Note: the PDK is modified. The flow below ran on ASAP7 with modified .lib files, in which the cells' delays, pin capacitances and power were randomly rescaled. The results are therefore not those of the original ASAP7. The other PDK files (.lef, .gds, wire RC) are unchanged.

## config.mk

```make
export PLATFORM = asap7
export DESIGN_NAME = calc_shift_ctrl
export DESIGN_NICKNAME = d
export VERILOG_FILES = /design/src/rtl/calc_pkg.sv /design/src/rtl/calc_shadow_reg.sv /design/src/rtl/calc_shift_ctrl.sv
export SDC_FILE = /design/constraint.sdc
export NUM_CORES = 1
export LEC_CHECK = 0
export ABC_AREA = 1
export CORE_UTILIZATION = 50
export CORNER = WC
export DETAILED_ROUTE_END_ITERATION = 10
export DONT_BUFFER_PORTS = 1
export PLACE_DENSITY = 0.71
export SLEW_MARGIN = 10
export SYNTH_ARGS = -nofsm -noshare
export SYNTH_HDL_FRONTEND = slang
export SYNTH_SLANG_ARGS = --single-unit
export WC_NLDM_LIB_FILES = /design/modified/asap7sc7p5t_AO_RVT_SS_nldm_211120.lib /design/modified/asap7sc7p5t_INVBUF_RVT_SS_nldm_220122.lib /design/modified/asap7sc7p5t_OA_RVT_SS_nldm_211120.lib /design/modified/asap7sc7p5t_SIMPLE_RVT_SS_nldm_211120.lib /design/modified/asap7sc7p5t_SEQ_RVT_SS_nldm_220123.lib
```

## constraint.sdc

```tcl
# times in ps, capacitances in fF
create_clock -name clk -period 499 [get_ports clk]
set_input_delay 49.9 -clock clk [delete_from_list [all_inputs] [get_ports clk]]
set_output_delay 49.9 -clock clk [all_outputs]
set_load 5 [all_outputs]
```

## src/rtl/calc_pkg.sv

```systemverilog
// Shared encodings for the calculator's shift/load result register and its sequencer.
// Holds the op_reg/cmd codes and the sequencer state type.
package calc_pkg;

   // op_reg command codes consumed by the result register
   localparam logic [1:0] OPR_HOLD = 2'b00;
   localparam logic [1:0] OPR_LOAD = 2'b01;
   localparam logic [1:0] OPR_SHR  = 2'b10;
   localparam logic [1:0] OPR_SHL  = 2'b11;

   localparam logic [1:0] CMD_LOAD     = 2'b00;
   localparam logic [1:0] CMD_SHR      = 2'b01;
   localparam logic [1:0] CMD_SHL      = 2'b10;
   localparam logic [1:0] CMD_LOAD_SHL = 2'b11;

   typedef enum logic [1:0] {
      ST_IDLE  = 2'b00,
      ST_LOAD  = 2'b01,
      ST_SHIFT = 2'b10,
      ST_DONE  = 2'b11
   } state_t;

   function automatic logic is_load_cmd(input logic [1:0] c);
      return (c == CMD_LOAD) || (c == CMD_LOAD_SHL);
   endfunction

endpackage

```

## src/rtl/calc_shadow_reg.sv

```systemverilog
// Load/shift register driven by an op_reg command; mirrors the calculator result register.
// shift_out is the bit leaving the register when the current command is a shift.
module calc_shadow_reg
   import calc_pkg::*;
#(
   parameter int WIDTH = 5
) (
   input  logic             clk,
   input  logic             rst,
   input  logic [1:0]       op,
   input  logic [WIDTH-1:0] d,
   output logic [WIDTH-1:0] q,
   output logic             shift_out
);

   logic [WIDTH-1:0] r_q;

   always_ff @(posedge clk) begin
      if (rst) begin
         r_q <= '0;
      end else begin
         case (op)
            OPR_LOAD: r_q <= d;
            OPR_SHR:  r_q <= {1'b0, r_q[WIDTH-1:1]};
            OPR_SHL:  r_q <= {r_q[WIDTH-2:0], 1'b0};
            default:  r_q <= r_q;
         endcase
      end
   end

   always_comb begin
      shift_out = 1'b0;
      case (op)
         OPR_SHR: shift_out = r_q[0];
         OPR_SHL: shift_out = r_q[WIDTH-1];
         default: shift_out = 1'b0;
      endcase
   end

   assign q = r_q;

endmodule

```

## src/rtl/calc_shift_ctrl.sv

```systemverilog
// Command sequencer for the 5-bit load/shift result register: turns one accepted
// operation into a per-cycle op_reg stream, tracks a shadow copy and a lost-bit flag.
module calc_shift_ctrl
   import calc_pkg::*;
#(
   parameter int WIDTH = 5,
   parameter int CNT_W = 3
) (
   input  logic             clk,
   input  logic             rst,
   input  logic             start,
   input  logic [1:0]       cmd,
   input  logic [CNT_W-1:0] amount,
   input  logic [WIDTH-1:0] din,
   output logic [1:0]       op_reg,
   output logic [WIDTH-1:0] reg_in,
   output logic             busy,
   output logic             done,
   output logic             lost,
   output logic [WIDTH-1:0] shadow,
   output state_t           dbg_state
);

   // Handshake: start is a request taken only when the sequencer is idle (busy=0);
   // it is dropped, not queued, while busy=1 (including the done cycle).
   state_t           r_state;
   state_t           w_next_state;
   logic [1:0]       r_cmd;
   logic [CNT_W-1:0] r_cnt;
   logic [WIDTH-1:0] r_din;
   logic             r_busy;
   logic             r_done;
   logic             r_lost;
   logic [1:0]       w_op_reg;
   logic             w_accept;
   logic             w_shift_out;
   logic [WIDTH-1:0] w_shadow;

   assign w_accept = (r_state == ST_IDLE) && start;

   always_comb begin
      w_next_state = r_state;
      w_op_reg     = OPR_HOLD;
      case (r_state)
         ST_IDLE: begin
            if (start) begin
               if (is_load_cmd(cmd))       w_next_state = ST_LOAD;
               else if (amount != '0)      w_next_state = ST_SHIFT;
               else                        w_next_state = ST_DONE;
            end
         end
         ST_LOAD: begin
            w_op_reg = OPR_LOAD;
            if ((r_cmd == CMD_LOAD_SHL) && (r_cnt != '0)) w_next_state = ST_SHIFT;
            else                                          w_next_state = ST_DONE;
         end
         ST_SHIFT: begin
            w_op_reg = (r_cmd == CMD_SHR) ? OPR_SHR : OPR_SHL;
            if (r_cnt == CNT_W'(1)) w_next_state = ST_DONE;
         end
         ST_DONE: begin
            w_next_state = ST_IDLE;
         end
         default: w_next_state = ST_IDLE;
      endcase
   end

   // busy/done are registered from the next state so they line up with r_state
   always_ff @(posedge clk) begin
      if (rst) begin
         r_state <= ST_IDLE;
         r_cmd   <= CMD_LOAD;
         r_cnt   <= '0;
         r_din   <= '0;
         r_busy  <= 1'b0;
         r_done  <= 1'b0;
         r_lost  <= 1'b0;
      end else begin
         r_state <= w_next_state;
         r_busy  <= (w_next_state != ST_IDLE);
         r_done  <= (w_next_state == ST_DONE);
         if (w_accept) begin
            r_cmd  <= cmd;
            r_cnt  <= amount;
            r_din  <= din;
            r_lost <= 1'b0;
         end else if (r_state == ST_SHIFT) begin
            r_cnt  <= r_cnt - 1'b1;
            r_lost <= r_lost | w_shift_out;
         end
      end
   end

   calc_shadow_reg #(
      .WIDTH (WIDTH)
   ) u_shadow (
      .clk       (clk),
      .rst       (rst),
      .op        (w_op_reg),
      .d         (r_din),
      .q         (w_shadow),
      .shift_out (w_shift_out)
   );

   assign op_reg    = w_op_reg;
   assign reg_in    = r_din;
   assign busy      = r_busy;
   assign done      = r_done;
   assign lost      = r_lost;
   assign shadow    = w_shadow;
   assign dbg_state = r_state;

endmodule

```

## asap7_excerpts/config.mk

```make
# Excerpt of asap7/config.mk
# The design's config.mk overrides what is set with ?=.
export DONT_USE_CELLS          = *x1p*_ASAP7* *xp*_ASAP7*
export DONT_USE_CELLS          += SDF* ICG*
export IO_PLACER_H             ?= M4
export IO_PLACER_V             ?= M5
export MIN_ROUTING_LAYER       ?= M2
export MIN_CLK_ROUTING_LAYER   ?= M4
export MAX_ROUTING_LAYER       ?= M7
```

## asap7_excerpts/tech.lef

```lef
# Excerpt of asap7/lef/asap7_tech_1x_201209.lef
LAYER M1
  TYPE ROUTING ;
  DIRECTION VERTICAL ;
  PITCH 0.036 ;
  WIDTH 0.018 ;
END M1
LAYER M2
  TYPE ROUTING ;
  DIRECTION HORIZONTAL ;
  WIDTH 0.018 ;
  PITCH 0.045 0.036 ;
END M2
LAYER M3
  TYPE ROUTING ;
  DIRECTION VERTICAL ;
  PITCH 0.036 ;
  WIDTH 0.018 ;
END M3
LAYER M4
  TYPE ROUTING ;
  DIRECTION HORIZONTAL ;
  PITCH 0.048 ;
  WIDTH 0.024 ;
END M4
LAYER M5
  TYPE ROUTING ;
  DIRECTION VERTICAL ;
  PITCH 0.048 ;
  WIDTH 0.024 ;
END M5
LAYER M6
  TYPE ROUTING ;
  DIRECTION HORIZONTAL ;
  PITCH 0.064 ;
  WIDTH 0.032 ;
END M6
LAYER M7
  TYPE ROUTING ;
  DIRECTION VERTICAL ;
  PITCH 0.064 ;
  WIDTH 0.032 ;
  TYPE ROUTING ;
  DIRECTION VERTICAL ;
END M7
# Excerpt of asap7/lef/asap7sc7p5t_28_R_1x_220121a.lef
SITE asap7sc7p5t
  CLASS CORE ;
  SIZE 0.054 BY 0.270 ;
END asap7sc7p5t
```

## asap7_excerpts/setRC.tcl

```tcl
# Excerpt of asap7/setRC.tcl
# Resistance in kohm and capacitance in fF, per um of wire. Final timing uses extracted values instead.
set_layer_rc -layer M2 -resistance 4.62311E-02 -capacitance 1.84542E-01
set_layer_rc -layer M3 -resistance 3.63251E-02 -capacitance 1.53955E-01
set_layer_rc -layer M4 -resistance 2.03083E-02 -capacitance 1.89434E-01
set_layer_rc -layer M5 -resistance 1.93005E-02 -capacitance 1.71593E-01
set_layer_rc -layer M6 -resistance 1.18619E-02 -capacitance 1.76146E-01
set_layer_rc -layer M7 -resistance 1.25311E-02 -capacitance 1.47030E-01
set_wire_rc -signal -resistance 3.23151E-02 -capacitance 1.73323E-01
set_wire_rc -clock -resistance 5.13971E-02 -capacitance 1.44549E-01
```

## asap7_excerpts/modified/cells.lib

```liberty
/* Modified .lib (not the original ASAP7 values) */
/* An excerpt, not the whole library; the values are the modified ones that the flow read. It holds,
   for a selection of cell families, the type with the most instances after synthesis (run 1). Some
   cells of the worst setup path after synthesis (run 1) are included. Some of that path's arcs have
   their delay table, with only the index points near the path's slews and loads. Where several
   tables fit an arc's edges, the slowest sets its delay; tables that set no delay on this path are
   left out. Further tables are examples, with their first few index points only. Units and nominal
   conditions, the same in each file, are given once. Other cells, attributes and tables are
   omitted. */
/* /design/modified/asap7sc7p5t_AO_RVT_SS_nldm_211120.lib (modified) */
library (asap7sc7p5t_AO_RVT_SS_nldm_211120) {
  delay_model : table_lookup;
  capacitive_load_unit (1,ff);
  leakage_power_unit : "1pW";
  time_unit : "1ps";
  voltage_unit : "1V";
  input_threshold_pct_fall : 50;
  input_threshold_pct_rise : 50;
  nom_voltage : 0.63;
  output_threshold_pct_fall : 50;
  output_threshold_pct_rise : 50;
  slew_lower_threshold_pct_fall : 10;
  slew_lower_threshold_pct_rise : 10;
  slew_upper_threshold_pct_fall : 90;
  slew_upper_threshold_pct_rise : 90;
  lu_table_template (delay_template_7x7_x1) {
    variable_1 : input_net_transition;
    variable_2 : total_output_net_capacitance;
  }
  cell (AOI21x1_ASAP7_75t_R) {
    area : 0.11664;
    leakage_power () {
      value : 1067.17;
    }
    pin (Y) {
      direction : output;
      function : "(!A1 * !B) + (!A2 * !B)";
      timing () {
        related_pin : "A1";
        timing_sense : negative_unate;
        timing_type : combinational;
        cell_rise (delay_template_7x7_x1) {
          index_1 ("5, 10");
          index_2 ("0.36, 0.72");
          values ( \
            "18.1872, 21.8991", \
            "19.9824, 23.7213" \
          );
        }
      }
    }
    pin (A1) {
      direction : input;
      capacitance : 1.03974;
      rise_capacitance : 1.03102;
      fall_capacitance : 1.03974;
    }
    pin (A2) {
      direction : input;
      capacitance : 0.894206;
      rise_capacitance : 0.894206;
      fall_capacitance : 0.891934;
    }
    pin (B) {
      direction : input;
      capacitance : 1.07701;
      rise_capacitance : 1.07701;
      fall_capacitance : 1.07488;
    }
  }
}
/* /design/modified/asap7sc7p5t_INVBUF_RVT_SS_nldm_220122.lib (modified) */
library (asap7sc7p5t_INVBUF_RVT_SS_nldm_211120) {
  lu_table_template (delay_template_7x7_x1) {
    variable_1 : input_net_transition;
    variable_2 : total_output_net_capacitance;
  }
  power_lut_template (power_template_7x7_x1) {
    variable_1 : input_transition_time;
    variable_2 : total_output_net_capacitance;
  }
  cell (BUFx12f_ASAP7_75t_R) {
    area : 0.26244;
    leakage_power () {
      value : 9618.09;
    }
    pin (Y) {
      direction : output;
      function : "A";
      timing () {
        related_pin : "A";
        timing_sense : positive_unate;
        timing_type : combinational;
        cell_rise (delay_template_7x7_x1) {
          index_1 ("5, 10");
          index_2 ("5.76, 11.52, 23.04");
          values ( \
            "24.8925, 29.5783, 37.8376", \
            "27.1569, 31.8439, 40.0984" \
          );
        }
      }
    }
    pin (A) {
      direction : input;
      capacitance : 2.04524;
      rise_capacitance : 2.04524;
      fall_capacitance : 2.04433;
    }
  }
  cell (INVx1_ASAP7_75t_R) {
    area : 0.04374;
    leakage_power () {
      value : 417.223;
    }
    pin (Y) {
      direction : output;
      function : "!A";
      internal_power () {
        related_pin : "A";
        rise_power (power_template_7x7_x1) {
          index_1 ("5, 10, 20");
          index_2 ("0.72, 1.44, 2.88");
          values ( \
            "0.119848, 0.121698, 0.123013", \
            "0.116422, 0.119059, 0.12061", \
            "0.112496, 0.11432, 0.116262" \
          );
        }
      }
    }
    pin (A) {
      direction : input;
      capacitance : 0.549828;
      rise_capacitance : 0.549828;
      fall_capacitance : 0.549206;
    }
  }
  cell (INVx6_ASAP7_75t_R) {
    area : 0.11664;
    pin (Y) {
      direction : output;
      function : "!A";
      timing () {
        related_pin : "A";
        timing_sense : negative_unate;
        timing_type : combinational;
        cell_fall (delay_template_7x7_x1) {
          index_1 ("40, 80, 160");
          index_2 ("5.76, 11.52");
          values ( \
            "27.6481, 37.2859", \
            "37.1959, 51.0102", \
            "50.1761, 69.7123" \
          );
        }
      }
    }
    pin (A) {
      direction : input;
      capacitance : 3.07031;
      rise_capacitance : 3.07031;
      fall_capacitance : 3.06672;
    }
  }
}
/* /design/modified/asap7sc7p5t_OA_RVT_SS_nldm_211120.lib (modified) */
library (asap7sc7p5t_OA_RVT_SS_nldm_211120) {
  lu_table_template (delay_template_7x7_x1) {
    variable_1 : input_net_transition;
    variable_2 : total_output_net_capacitance;
  }
  power_lut_template (power_template_7x7_x1) {
    variable_1 : input_transition_time;
    variable_2 : total_output_net_capacitance;
  }
  cell (OA21x2_ASAP7_75t_R) {
    area : 0.10206;
    leakage_power () {
      value : 1622.19;
    }
    pin (Y) {
      direction : output;
      function : "(A1 * B) + (A2 * B)";
      internal_power () {
        related_pin : "B";
        when : "(!A1 * A2)";
        rise_power (power_template_7x7_x1) {
          index_1 ("5, 10");
          index_2 ("1.44, 2.88, 5.76");
          values ( \
            "0.239518, 0.25004, 0.259843", \
            "0.236167, 0.246318, 0.25629" \
          );
        }
      }
    }
    pin (A1) {
      direction : input;
      capacitance : 0.497615;
      rise_capacitance : 0.493081;
      fall_capacitance : 0.497615;
    }
    pin (A2) {
      direction : input;
      capacitance : 0.526636;
      rise_capacitance : 0.526636;
      fall_capacitance : 0.525881;
    }
    pin (B) {
      direction : input;
      capacitance : 0.51566;
      rise_capacitance : 0.51566;
      fall_capacitance : 0.509781;
    }
  }
  cell (OAI21x1_ASAP7_75t_R) {
    area : 0.11664;
    pin (Y) {
      direction : output;
      function : "(!A1 * !A2) + (!B)";
      timing () {
        related_pin : "B";
        timing_sense : negative_unate;
        timing_type : combinational;
        when : "(!A1 * A2)";
        cell_fall (delay_template_7x7_x1) {
          index_1 ("80, 160");
          index_2 ("1.44, 2.88, 5.76");
          values ( \
            "32.9265, 42.401, 57.5344", \
            "43.843, 56.6981, 77.1915" \
          );
        }
      }
    }
    pin (A1) {
      direction : input;
      capacitance : 0.997393;
      rise_capacitance : 0.997393;
      fall_capacitance : 0.987926;
    }
    pin (A2) {
      direction : input;
      capacitance : 0.848136;
      rise_capacitance : 0.848136;
      fall_capacitance : 0.846324;
    }
    pin (B) {
      direction : input;
      capacitance : 1.13253;
      rise_capacitance : 1.13164;
      fall_capacitance : 1.13253;
    }
  }
}
/* /design/modified/asap7sc7p5t_SIMPLE_RVT_SS_nldm_211120.lib (modified) */
library (asap7sc7p5t_SIMPLE_RVT_SS_nldm_211120) {
  lu_table_template (delay_template_7x7_x1) {
    variable_1 : input_net_transition;
    variable_2 : total_output_net_capacitance;
  }
  cell (AND2x2_ASAP7_75t_R) {
    area : 0.08748;
    leakage_power () {
      value : 2868.24;
    }
    pin (Y) {
      direction : output;
      function : "(A * B)";
      timing () {
        related_pin : "A";
        timing_sense : positive_unate;
        timing_type : combinational;
        cell_rise (delay_template_7x7_x1) {
          index_1 ("5, 10");
          index_2 ("1.44, 2.88, 5.76");
          values ( \
            "35.1312, 42.1754, 54.5823", \
            "36.9015, 43.9423, 56.3579" \
          );
        }
      }
    }
    pin (A) {
      direction : input;
      capacitance : 0.322197;
      rise_capacitance : 0.322197;
      fall_capacitance : 0.314751;
    }
    pin (B) {
      direction : input;
      capacitance : 0.353079;
      rise_capacitance : 0.352719;
      fall_capacitance : 0.353079;
    }
  }
  cell (NAND2x1_ASAP7_75t_R) {
    area : 0.08748;
    pin (Y) {
      direction : output;
      function : "(!A) + (!B)";
      timing () {
        related_pin : "B";
        timing_sense : negative_unate;
        timing_type : combinational;
        cell_rise (delay_template_7x7_x1) {
          index_1 ("20, 40, 80, 160");
          index_2 ("2.88, 5.76");
          values ( \
            "39.1963, 62.1857", \
            "48.2437, 71.1288", \
            "64.7294, 89.5247", \
            "87.986, 121.996" \
          );
        }
      }
    }
    pin (A) {
      direction : input;
      capacitance : 0.924899;
      rise_capacitance : 0.924899;
      fall_capacitance : 0.89242;
    }
    pin (B) {
      direction : input;
      capacitance : 0.924444;
      rise_capacitance : 0.924352;
      fall_capacitance : 0.924444;
    }
  }
  cell (NAND2x2_ASAP7_75t_R) {
    area : 0.1458;
    leakage_power () {
      value : 1937.8;
    }
    pin (Y) {
      direction : output;
      function : "(!A) + (!B)";
    }
    pin (A) {
      direction : input;
      capacitance : 1.79122;
      rise_capacitance : 1.79122;
      fall_capacitance : 1.73033;
    }
    pin (B) {
      direction : input;
      capacitance : 1.91095;
      rise_capacitance : 1.91095;
      fall_capacitance : 1.90864;
    }
  }
  cell (NOR2x1_ASAP7_75t_R) {
    area : 0.08748;
    leakage_power () {
      value : 811.518;
    }
    pin (Y) {
      direction : output;
      function : "(!A * !B)";
    }
    pin (A) {
      direction : input;
      capacitance : 0.752164;
      rise_capacitance : 0.730474;
      fall_capacitance : 0.752164;
    }
    pin (B) {
      direction : input;
      capacitance : 0.764523;
      rise_capacitance : 0.764523;
      fall_capacitance : 0.763145;
    }
  }
  cell (NOR2x2_ASAP7_75t_R) {
    area : 0.1458;
    pin (Y) {
      direction : output;
      function : "(!A * !B)";
      timing () {
        related_pin : "B";
        timing_sense : negative_unate;
        timing_type : combinational;
        cell_rise (delay_template_7x7_x1) {
          index_1 ("40, 80, 160");
          index_2 ("5.76, 11.52, 23.04");
          values ( \
            "39.3736, 59.0112, 97.8427", \
            "50.5693, 72.5398, 111.545", \
            "64.4894, 93.717, 139.024" \
          );
        }
      }
    }
    pin (A) {
      direction : input;
      capacitance : 1.4481;
      rise_capacitance : 1.40683;
      fall_capacitance : 1.4481;
    }
    pin (B) {
      direction : input;
      capacitance : 1.54178;
      rise_capacitance : 1.54178;
      fall_capacitance : 1.53976;
    }
  }
  cell (OR3x1_ASAP7_75t_R) {
    area : 0.08748;
    leakage_power () {
      value : 877.27;
    }
    pin (Y) {
      direction : output;
      function : "(A) + (B) + (C)";
      timing () {
        related_pin : "A";
        timing_sense : positive_unate;
        timing_type : combinational;
        cell_rise (delay_template_7x7_x1) {
          index_1 ("5, 10");
          index_2 ("0.72, 1.44");
          values ( \
            "19.0583, 23.8864", \
            "20.786, 25.6379" \
          );
        }
      }
    }
    pin (A) {
      direction : input;
      capacitance : 0.406392;
      rise_capacitance : 0.406392;
      fall_capacitance : 0.405845;
    }
    pin (B) {
      direction : input;
      capacitance : 0.378068;
      rise_capacitance : 0.373189;
      fall_capacitance : 0.378068;
    }
    pin (C) {
      direction : input;
      capacitance : 0.378454;
      rise_capacitance : 0.371843;
      fall_capacitance : 0.378454;
    }
  }
  cell (XNOR2x2_ASAP7_75t_R) {
    area : 0.16038;
    leakage_power () {
      value : 2164.77;
    }
    pin (Y) {
      direction : output;
      function : "(A * B) + (!A * !B)";
      timing () {
        related_pin : "A";
        timing_sense : positive_unate;
        timing_type : combinational;
        when : "B";
        cell_rise (delay_template_7x7_x1) {
          index_1 ("5, 10");
          index_2 ("1.44, 2.88, 5.76");
          values ( \
            "36.7375, 43.5174, 55.232", \
            "38.2622, 45.0445, 56.7601" \
          );
        }
      }
    }
    pin (A) {
      direction : input;
      capacitance : 0.739797;
      rise_capacitance : 0.739129;
      fall_capacitance : 0.739797;
    }
    pin (B) {
      direction : input;
      capacitance : 0.704209;
      rise_capacitance : 0.704209;
      fall_capacitance : 0.634391;
    }
  }
}
/* /design/modified/asap7sc7p5t_SEQ_RVT_SS_nldm_220123.lib (modified) */
library (asap7sc7p5t_SEQ_RVT_SS_nldm_220123) {
  lu_table_template (delay_template_7x7) {
    variable_1 : input_net_transition;
    variable_2 : total_output_net_capacitance;
  }
  power_lut_template (passive_power_template_7x1) {
    variable_1 : input_transition_time;
  }
  cell (DFFHQNx1_ASAP7_75t_R) {
    area : 0.2916;
    leakage_power () {
      value : 1857.46;
    }
    pin (QN) {
      direction : output;
      function : "IQN";
      timing () {
        related_pin : "CLK";
        timing_sense : non_unate;
        timing_type : rising_edge;
        cell_rise (delay_template_7x7) {
          index_1 ("5, 10, 20");
          index_2 ("5.76, 11.52");
          values ( \
            "106.853, 143.712", \
            "108.603, 145.465", \
            "112.172, 149.026" \
          );
        }
      }
    }
    pin (CLK) {
      direction : input;
      capacitance : 0.352844;
      rise_capacitance : 0.352788;
      fall_capacitance : 0.352844;
      internal_power () {
        when : "(!D * !QN)";
        fall_power (passive_power_template_7x1) {
          index_1 ("5, 10");
          values ( \
            "0.690492, 0.687274" \
          );
        }
      }
    }
    pin (D) {
      direction : input;
      capacitance : 0.414534;
      rise_capacitance : 0.414534;
      fall_capacitance : 0.409739;
    }
    ff (IQN,IQNN) {
      clocked_on : "CLK";
      next_state : "!D";
    }
  }
}
```

Results with the modified .lib:
# [Cells and area after synthesis (run 1), for the excerpt's cell types]
[synth_cells_by_type] lib_cell="INVx1" n=33 total_area_um2=1.443
[synth_cells_by_type] lib_cell="OA21x2" n=22 total_area_um2=2.245
[synth_cells_by_type] lib_cell="OAI21x1" n=21 total_area_um2=2.449
[synth_cells_by_type] lib_cell="DFFHQNx1" n=20 total_area_um2=5.832
[synth_cells_by_type] lib_cell="NOR2x1" n=9 total_area_um2=0.787
[synth_cells_by_type] lib_cell="NAND2x2" n=4 total_area_um2=0.583
[synth_cells_by_type] lib_cell="NAND2x1" n=4 total_area_um2=0.350
[synth_cells_by_type] lib_cell="BUFx12f" n=3 total_area_um2=0.787
[synth_cells_by_type] lib_cell="AOI21x1" n=2 total_area_um2=0.233
[synth_cells_by_type] lib_cell="OR3x1" n=2 total_area_um2=0.175
[synth_cells_by_type] lib_cell="XNOR2x2" n=1 total_area_um2=0.160
[synth_cells_by_type] lib_cell="NOR2x2" n=1 total_area_um2=0.146
[synth_cells_by_type] lib_cell="INVx6" n=1 total_area_um2=0.117
[synth_cells_by_type] lib_cell="AND2x2" n=1 total_area_um2=0.087
[synth_cells_by_type] lib_cell="types not in the excerpt (9)" n=17 total_area_um2=1.997
[synth_cells_by_type] lib_cell="all cells" n=141 total_area_um2=17.394

# [Slew, load and delay along the worst setup path after synthesis (run 1)]
# OpenSTA, ideal clock, no wires.
[synth_path_start] path_kind="reg2out" launch_clk_at_ps=0.0
[synth_path_arcs] lib_cell="DFFHQNx1" pins="CLK to QN" edge_in_out="rise to rise" input_transition_ps=0.0 fanout=5 load_fF=6.89 cell_delay_ps=112.3 t_out_ps=112.3
[synth_path_arcs] lib_cell="INVx6" pins="A to Y" edge_in_out="rise to fall" input_transition_ps=109.0 fanout=5 load_fF=9.81 cell_delay_ps=53.1 t_out_ps=165.4
[synth_path_arcs] lib_cell="NOR2x2" pins="B to Y" edge_in_out="fall to rise" input_transition_ps=58.4 fanout=7 load_fF=12.33 cell_delay_ps=68.0 t_out_ps=233.4
[synth_path_arcs] lib_cell="OAI21x1" pins="B to Y" edge_in_out="rise to fall" input_transition_ps=104.7 fanout=5 load_fF=4.49 cell_delay_ps=56.2 t_out_ps=289.6
[synth_path_arcs] lib_cell="NAND2x1" pins="B to Y" edge_in_out="fall to rise" input_transition_ps=65.8 fanout=1 load_fF=5.00 cell_delay_ps=76.6 t_out_ps=366.2
[synth_capture] t_arrival_ps=366.2 required_ps=449.1 setup_slack_ps=82.9

Results with the modified .lib:
==> metrics.log, run 1 <==
[metrics] Worst slew margin: 40.5%
[metrics] number of design rule violations left after detail routing: 0
[metrics] TritonCTS clock tree: done
[metrics] synthesized net count: 154
[metrics] total I/O pin count: 30
[metrics] result of the run: finished, final reports clean
[metrics] area delta synth->final: 11.1%
[metrics] maximum fanout encountered on the critical timing path: 5
[metrics] synth top area cells: DFFHQNx1 (34%), OAI21x1 (14%), OA21x2 (13%)
[metrics] required time at the worst-slack endpoint: 449 ps
[metrics] pre-CTS setup slack: 63.2 ps
[metrics] clock network power share: 13.4%
[metrics] overall fraction of global-route tracks in use: 6.45%
[metrics] Reg2Reg Depth: 6
[metrics] warning count from the yosys run: 1
[metrics] WL per Instance: 1.57 um
[metrics] Max-Cap Viols: 0
[metrics] smallest hold slack: 1.91 ps
[metrics] largest net degree at the start of global routing: 18
[metrics] Worst Hold Path Cells: 4
[metrics] list of most frequent post-synthesis cells: INVx1 (33), OA21x2 (22), OAI21x1 (21)
[metrics] proportion of synthesized chip area in sequential cells: 33.5%
[metrics] number of buffers added on ports: 0
[metrics] critical path data arrival time: 421 ps
[metrics] synthesized instance count: 141
[metrics] Synth cell types: 23
[metrics] Die X: 7.90 um
[metrics] leakage power summed over all cells: 144 nW
[metrics] per-cell via count in the routed design: 5.76
[metrics] delay contributed by the slowest stage of the critical path: 119 ps
[metrics] max-slew violation count: 0
[metrics] Synth top area share: 33.5%
[metrics] min Tclk post-route: 471 ps
[metrics] worst hold start: amount[2]
[metrics] clock-pin slew on the worst setup and hold paths: 55 ps
[metrics] area of all sequential standard cells: 5.85 um^2
[metrics] Setup violations, final: 0
[metrics] Max stage delay cell, worst path: DFFHQNx2
[metrics] worst min-delay path category: input pin to flip-flop
[metrics] vias: 1152
[metrics] number of synthesized register bits: 20
[metrics] Slew @ Worst Pin: 190 ps
[metrics] kind of critical path: flip-flop to output pin
[metrics] H-tree levels: 1
[metrics] number of optimization iterations in the first detailed-route pass: 2
[metrics] number of clock sinks: 20
[metrics] combined area of the multi-input logic cells: 8.59 um^2
[metrics] R2R Setup Slk: 54 ps
[metrics] prevailing post-synth register cell: DFFHQNx1
[metrics] hold endpoint: r_cnt[2]
[metrics] fraction of registers with async set or reset after synthesis: 0%
[metrics] placed wire-length estimate: 239 um
[metrics] fin util: 58.5%
[metrics] violation count after the first detailed-route iteration: 10
[metrics] maximum clock skew at final layout: 5.61 ps
[metrics] first-pass GRT wire length: 494 um
[metrics] post-route cell area: 19.3 um^2
[metrics] DP Area: 17.6 um^2
[metrics] combined area of all synthesized cells: 17.4 um^2
[metrics] filler cell count: 174
[metrics] global route overflow: 0
[metrics] total power per unit cell area: 8700 mW/mm^2
[metrics] RSZ-0062 raised after global routing: no
[metrics] final period utilization: 94.4%
[metrics] least setup slack across all paths after layout: 28.1 ps
[metrics] worst flop-to-flop path endpoint: busy
[metrics] die area: 62.4 um^2
[metrics] Crit. End Element: output pin
[metrics] Fin. Hold Viols: 0
[metrics] clock insertion delay at the later pin of the skew report: 78 ps
[metrics] Cell Int Power: 0.117 mW
[metrics] floorplan die height: 7.90 um
[metrics] post-CTS setup repair buffer count: 0
[metrics] startpoint of the worst-slack reg-to-reg timing path: dbg_state[1]
[metrics] Highest Clock Rate: 2.12 GHz
[metrics] aggregate negative setup slack: 0 ps
[metrics] portion of total power attributed to sequential cells: 47.8%
[metrics] Routed Antenna Nets: 0
[metrics] share of cells above drive strength 1: 37.3%
[metrics] combinational fraction of design power: 38.9%
[metrics] site row count: 21
[metrics] Post-Synthesis Mean Instance Area: 0.123 um^2
[metrics] number of global-route vias before repair: 1126
[metrics] Net count, final: 172
[metrics] CTS Root Buffer Type: BUFx2
[metrics] Num CTS Buffers: 3
[metrics] most frequent cell after synthesis: INVx1
[metrics] maximum clock insertion buffer count: 2
[metrics] area leader, netlist: DFFHQNx1
[metrics] Inserted Diodes: 0
[metrics] launching element type of the critical path: flip-flop
[metrics] switching power: 0.0512 mW
[metrics] starting utilization of the core area: 52.6%
[metrics] core box area: 33.1 um^2
[metrics] VDD IR-drop max: 5.58 mV
[metrics] weighted congestion at the end of routability-driven global placement: 0.472
[metrics] share of total power consumed by net switching: 30.4%
[metrics] Critical Path, Cell by Cell: INVx6, NOR2x2, OAI21x1, NAND2x1
[metrics] total detailed-routing wirelength: 314 um
[flip-flops by register name, indices dropped and copies added (netlist names)]
register and count:
lost 1, done 1, busy 1, u_shadow.q 5, r_cmd 2, dbg_state 2, r_cnt 3, reg_in 5
[worst max-delay path by stage]
stage	start	endpoint	slack, ps
2_1_floorplan	dbg_state[0]	op_reg[0]	83
3_3_place_gp	dbg_state[1]	done	78
3_5_place_dp	dbg_state[1]	done	63
4_1_cts	dbg_state[0]	op_reg[0]	1
5_1_grt	dbg_state[0]	op_reg[0]	14
6_report	dbg_state[0]	op_reg[0]	28
[cells by family (layout without fill, tap and decap cells)]
kind of cell    count (synthesis)  after routing  synth area share (%)
simple gates                   25             25                  15.1
flops                          20             20                  33.5
buf+inv                        44             61                  17.1
xor+xnor                        1              1                 0.922
compound gates                 51             51                  33.4
[area by class of cell]
type	instances	area share, %
timing repair buffer	19	7.24
tap	42	6.33
multi-input combinational	77	44.4
sequential	20	30.2
inverter	38	9.73
clock buffer	4	2.04
[layout by cell type, fill, tap and decap left out]
cell type	netlist	routed
NAND2x1	4	4
AOI21x1	2	2
OAI21x1	21	21
AND3x1	1	1
BUFx8	0	1
NAND2x2	4	4
BUFx3	1	1
DFFHQNx2	0	1
INVx2	3	3
INVx1	33	33
XNOR2x2	1	1
AND2x2	1	1
NOR2x1	9	9
DFFHQNx1	20	19
INVx8	1	1
OAI22x1	6	6
INVx6	1	1
NOR3x1	2	2
BUFx2	1	21
NOR2x2	1	1
OR3x1	2	2
OA21x2	22	22
OR2x2	1	1
[power groups by stage]
stage / sequential (mW) / combinational (mW) / clock, mW
CTS: 0.0803 / 0.0648 / 0.0227
detailed placement: 0.0828 / 0.0628 / 0
global placement: 0.0826 / 0.0622 / 0
floorplan: 0.0811 / 0.0666 / 0
global route: 0.0810 / 0.0679 / 0.0238
finish: 0.0804 / 0.0654 / 0.0225
[stage by stage]
stage | instances | total power [mW]
3_5_place_dp | 178 | 0.146
3_3_place_gp | 178 | 0.145
6_report | 200 | 0.168
2_1_floorplan | 141 | 0.148
5_1_grt | 200 | 0.173
4_1_cts | 192 | 0.168
[metal layers]
| layer | GRT usage (%) | routed length [um] | part of all wire [%] | vias to the layer above |
|---|---|---|---|---|
| M1 | - | - | - | 474 |
| M2 | 13.3 | 115 | 37 | 602 |
| M3 | 13.1 | 151 | 48 | 58 |
| M4 | 2.96 | 32 | 10 | 18 |
| M5 | 2.21 | 14 | 4.5 | 0 |
| M6 | 0 | 0 | 0 | 0 |
| M7 | 0 | 0 | 0 | - |
[worst max-delay path, delay by kind of cell, from the launching register on]
kind                   cells  cell delay (ps)
AO/OA/AOI/OAI              1               53
buffers and inverters      1               46
flip-flops                 1              119
AND/OR/NAND/NOR            2              121
[what timing repair did]
action | CTS | global route
hold endpoints to repair | 9 | 8
setup endpoints to repair | 0 | 1
gates resized for setup | 0 | 1
hold buffers | 10 | 8
No activity file was read; power rests on OpenSTA's default activity.
==> run 2, diff against run 1 <==
--- a/config.mk
+++ b/config.mk
@@ -6,8 +6,10 @@
 export NUM_CORES = 1
 export LEC_CHECK = 0
 export ABC_AREA = 1
+export CORE_ASPECT_RATIO = 0.5
 export CORE_UTILIZATION = 50
 export CORNER = WC
+export CTS_CLUSTER_DIAMETER = 5
 export DETAILED_ROUTE_END_ITERATION = 10
 export DONT_BUFFER_PORTS = 1
 export PLACE_DENSITY = 0.71
Results with the modified .lib:
==> metrics.log, run 2 (synthesis results as in run 1) <==
[metrics] result of the run: finished, final reports clean
[metrics] switching power: 0.0518 mW (+1.0%)
[metrics] R2R Setup Slk: 59 ps (+5 ps)
[metrics] pre-CTS setup slack: 68.5 ps (+5.24 ps)
[metrics] portion of total power attributed to sequential cells: 47.2% (-0.6 points)
[metrics] Inserted Diodes: 0 (unchanged)
[metrics] Crit. End Element: output pin
[metrics] total I/O pin count: 30 (unchanged)
[metrics] hold endpoint: busy
[metrics] first-pass GRT wire length: 522 um (+5.7%)
[metrics] most common cell after layout, fill and taps aside: INVx1
[metrics] Worst Hold Path Cells: 3 (-1)
[metrics] starting utilization of the core area: 52.0% (-0.62 points)
[metrics] Highest Clock Rate: 2.13 GHz (+0.16%)
[metrics] Critical Path Start: dbg_state[0]
[metrics] maximum fanout encountered on the critical timing path: 6 (+1)
[metrics] Worst slew margin: 40.0% (-0.47 points)
[metrics] required time at the worst-slack endpoint: 449 ps (about the same)
[metrics] total power: 0.170 mW (+1.2%)
[metrics] share of cells above drive strength 1: 38.4% (+1.0 points)
[metrics] Reg2Reg Depth: 5 (-1)
[metrics] placed wire-length estimate: 232 um (-3.0%)
[metrics] weighted congestion at the end of routability-driven global placement: 0.502 (+6.4%)
[metrics] share of total power consumed by net switching: 30.4% (-0.048 points)
[metrics] filler cell count: 198 (+14%)
[metrics] clock network power share: 13.4% (about the same)
[metrics] number of design rule violations left after detail routing: 0 (unchanged)
[metrics] VDD IR-drop max: 2.22 mV (-60%)
[metrics] H-tree levels: 1 (unchanged)
[metrics] total power per unit cell area: 8910 mW/mm^2 (+2.4%)
[metrics] largest net degree at the start of global routing: 18 (unchanged)
[metrics] smallest hold slack: 16.2 ps (+14.3 ps)
[metrics] max-slew violation count: 0 (unchanged)
[metrics] critical path data arrival time: 420 ps (about the same)
[metrics] global route overflow: 0 (unchanged)
[metrics] number of clock sinks: 20 (unchanged)
[metrics] leakage power summed over all cells: 149 nW (+3.6%)
[metrics] final period utilization: 94.2% (-0.15 points)
[metrics] commonest non-fill, non-tap cells in the layout: INVx1 (33), OA21x2 (22), BUFx2 (22), OAI21x1 (21), DFFHQNx1 (19)
[metrics] worst min-delay path category: input pin to flip-flop
[metrics] Slew @ Worst Pin: 192 ps (+1.49 ps)
[metrics] worst hold start: rst
[metrics] post-CTS setup repair buffer count: 0 (unchanged)
[metrics] combinational fraction of design power: 39.4% (+0.5 points)
[metrics] clock insertion delay at the later pin of the skew report: 80 ps (about the same)
[metrics] vias: 1173 (+1.8%)
[metrics] startpoint of the worst-slack reg-to-reg timing path: dbg_state[1]
[metrics] least setup slack across all paths after layout: 28.9 ps (+0.768 ps)
[metrics] aggregate negative setup slack: 0 ps (unchanged)
[metrics] site row count: 15 (-29%)
[metrics] Die X: 10.3 um (+31%)
[metrics] launching element type of the critical path: flip-flop
[metrics] placed cells: 166 (-6.7%)
[metrics] Routed Antenna Nets: 0 (unchanged)
[metrics] worst flop-to-flop path endpoint: r_cmd[0]
[metrics] Num CTS Buffers: 3 (unchanged)
[metrics] Net count, final: 173 (+0.58%)
[metrics] WL per Instance: 1.63 um (+3.8%)
[metrics] area delta synth->final: 9.89%
[metrics] number of optimization iterations in the first detailed-route pass: 2 (unchanged)
[metrics] per-cell via count in the routed design: 6.21 (+7.7%)
[metrics] total detailed-routing wirelength: 308 um (-1.9%)
[metrics] kind of critical path: flip-flop to output pin
[metrics] violation count after the first detailed-route iteration: 3 (-7)
[metrics] overall fraction of global-route tracks in use: 6.55% (+0.10 points)
[metrics] maximum clock skew at final layout: 5.93 ps (+0.312 ps)
[metrics] Cell Count, Final, Fillers Out: 189 (-5.5%)
[metrics] die area: 63.8 um^2 (+2.3%)
[metrics] Setup violations, final: 0 (unchanged)
[metrics] number of buffers added on ports: 0 (unchanged)
[metrics] Max-Cap Viols: 0 (unchanged)
[metrics] maximum clock insertion buffer count: 2 (unchanged)
[metrics] RSZ-0062 raised after global routing: no
[metrics] number of global-route vias before repair: 1180 (+4.8%)
[metrics] core box area: 33.5 um^2 (+1.2%)
[metrics] clock-pin slew on the worst setup and hold paths: 56 ps (about the same)
[metrics] Fin. Hold Viols: 0 (unchanged)
[metrics] min Tclk post-route: 470 ps (-0.768 ps)
[metrics] TritonCTS clock tree: done
[metrics] Cell Int Power: 0.118 mW (+1.3%)
[metrics] CTS Root Buffer Type: BUFx2
[metrics] floorplan die height: 6.17 um (-22%)
## run 2: cell types whose count changed in the layout (fill, tap and decap cells not counted), sizes merged
| cell | before | now |
|---|---|---|
| BUF | 23 | 24 |
## run 2: stage by stage
| stage | area, um^2 | utilization (%) |
|---|---|---|
| 5_1_grt | 19.1 | 57.1 |
| 2_1_floorplan | 17.4 | - |
| 4_1_cts | 19.1 | 56.9 |
| 3_5_place_dp | 17.3 | 51.6 |
| 3_3_place_gp | 17.3 | 51.6 |
| 6_report | 19.1 | 57.1 |
## run 2: metal layers
layer  routed length [um]  global-route usage [%]  up-vias
M1                      -                       -      476
M6                      0                       0        0
M5                     20                    2.27        0
M3                    138                    13.2       67
M4                     31                    3.11       22
M2                    117                    13.3      608
M7                      0                       0        -
## run 2: repair_timing
item                                    4_1_cts  5_1_grt
hold endpoints to repair                     11        0
cloned                                        0        0
endpoints found under the setup margin        1        1
hold buffers                                 19        0
resized for setup                             1        1
pin swaps                                     0        0
## run 2: layout make-up
| type | instances | area (um^2) | area share [%] |
|---|---|---|---|
| Tap cell | 30 | 0.875 | 4.58 |
| Multi-Input combinational cell | 77 | 8.65 | 45.2 |
| Timing Repair Buffer | 20 | 1.47 | 7.70 |
| Clock buffer | 4 | 0.394 | 2.06 |
| Inverter | 38 | 1.88 | 9.84 |
| Sequential cell | 20 | 5.85 | 30.6 |
## run 2: power by group through the flow
stage	clock network, mW	logic [mW]	registers [mW]
final	0.0228	0.0671	0.0804
after global routing	0.0245	0.0701	0.0810
after CTS	0.0235	0.0669	0.0804
after detailed placement	0	0.0626	0.0828
after global placement	0	0.0624	0.0827
after floorplan	0	0.0666	0.0811
## run 2: critical path: stages (launching register included)
cell and delay [ps]:
DFFHQNx2 120, INVx6 46, NOR2x2 51, OAI21x1 60, NAND2x2 60
## run 2: worst max path at each step
stage                      to  slack [ps]  cells past startpoint
CTS                 op_reg[0]          10                      4
global route        op_reg[0]           9                      4
finish              op_reg[0]          29                      4
global placement         done          77                      6
floorplan           op_reg[0]          83                      4
detailed placement       done          68                      6
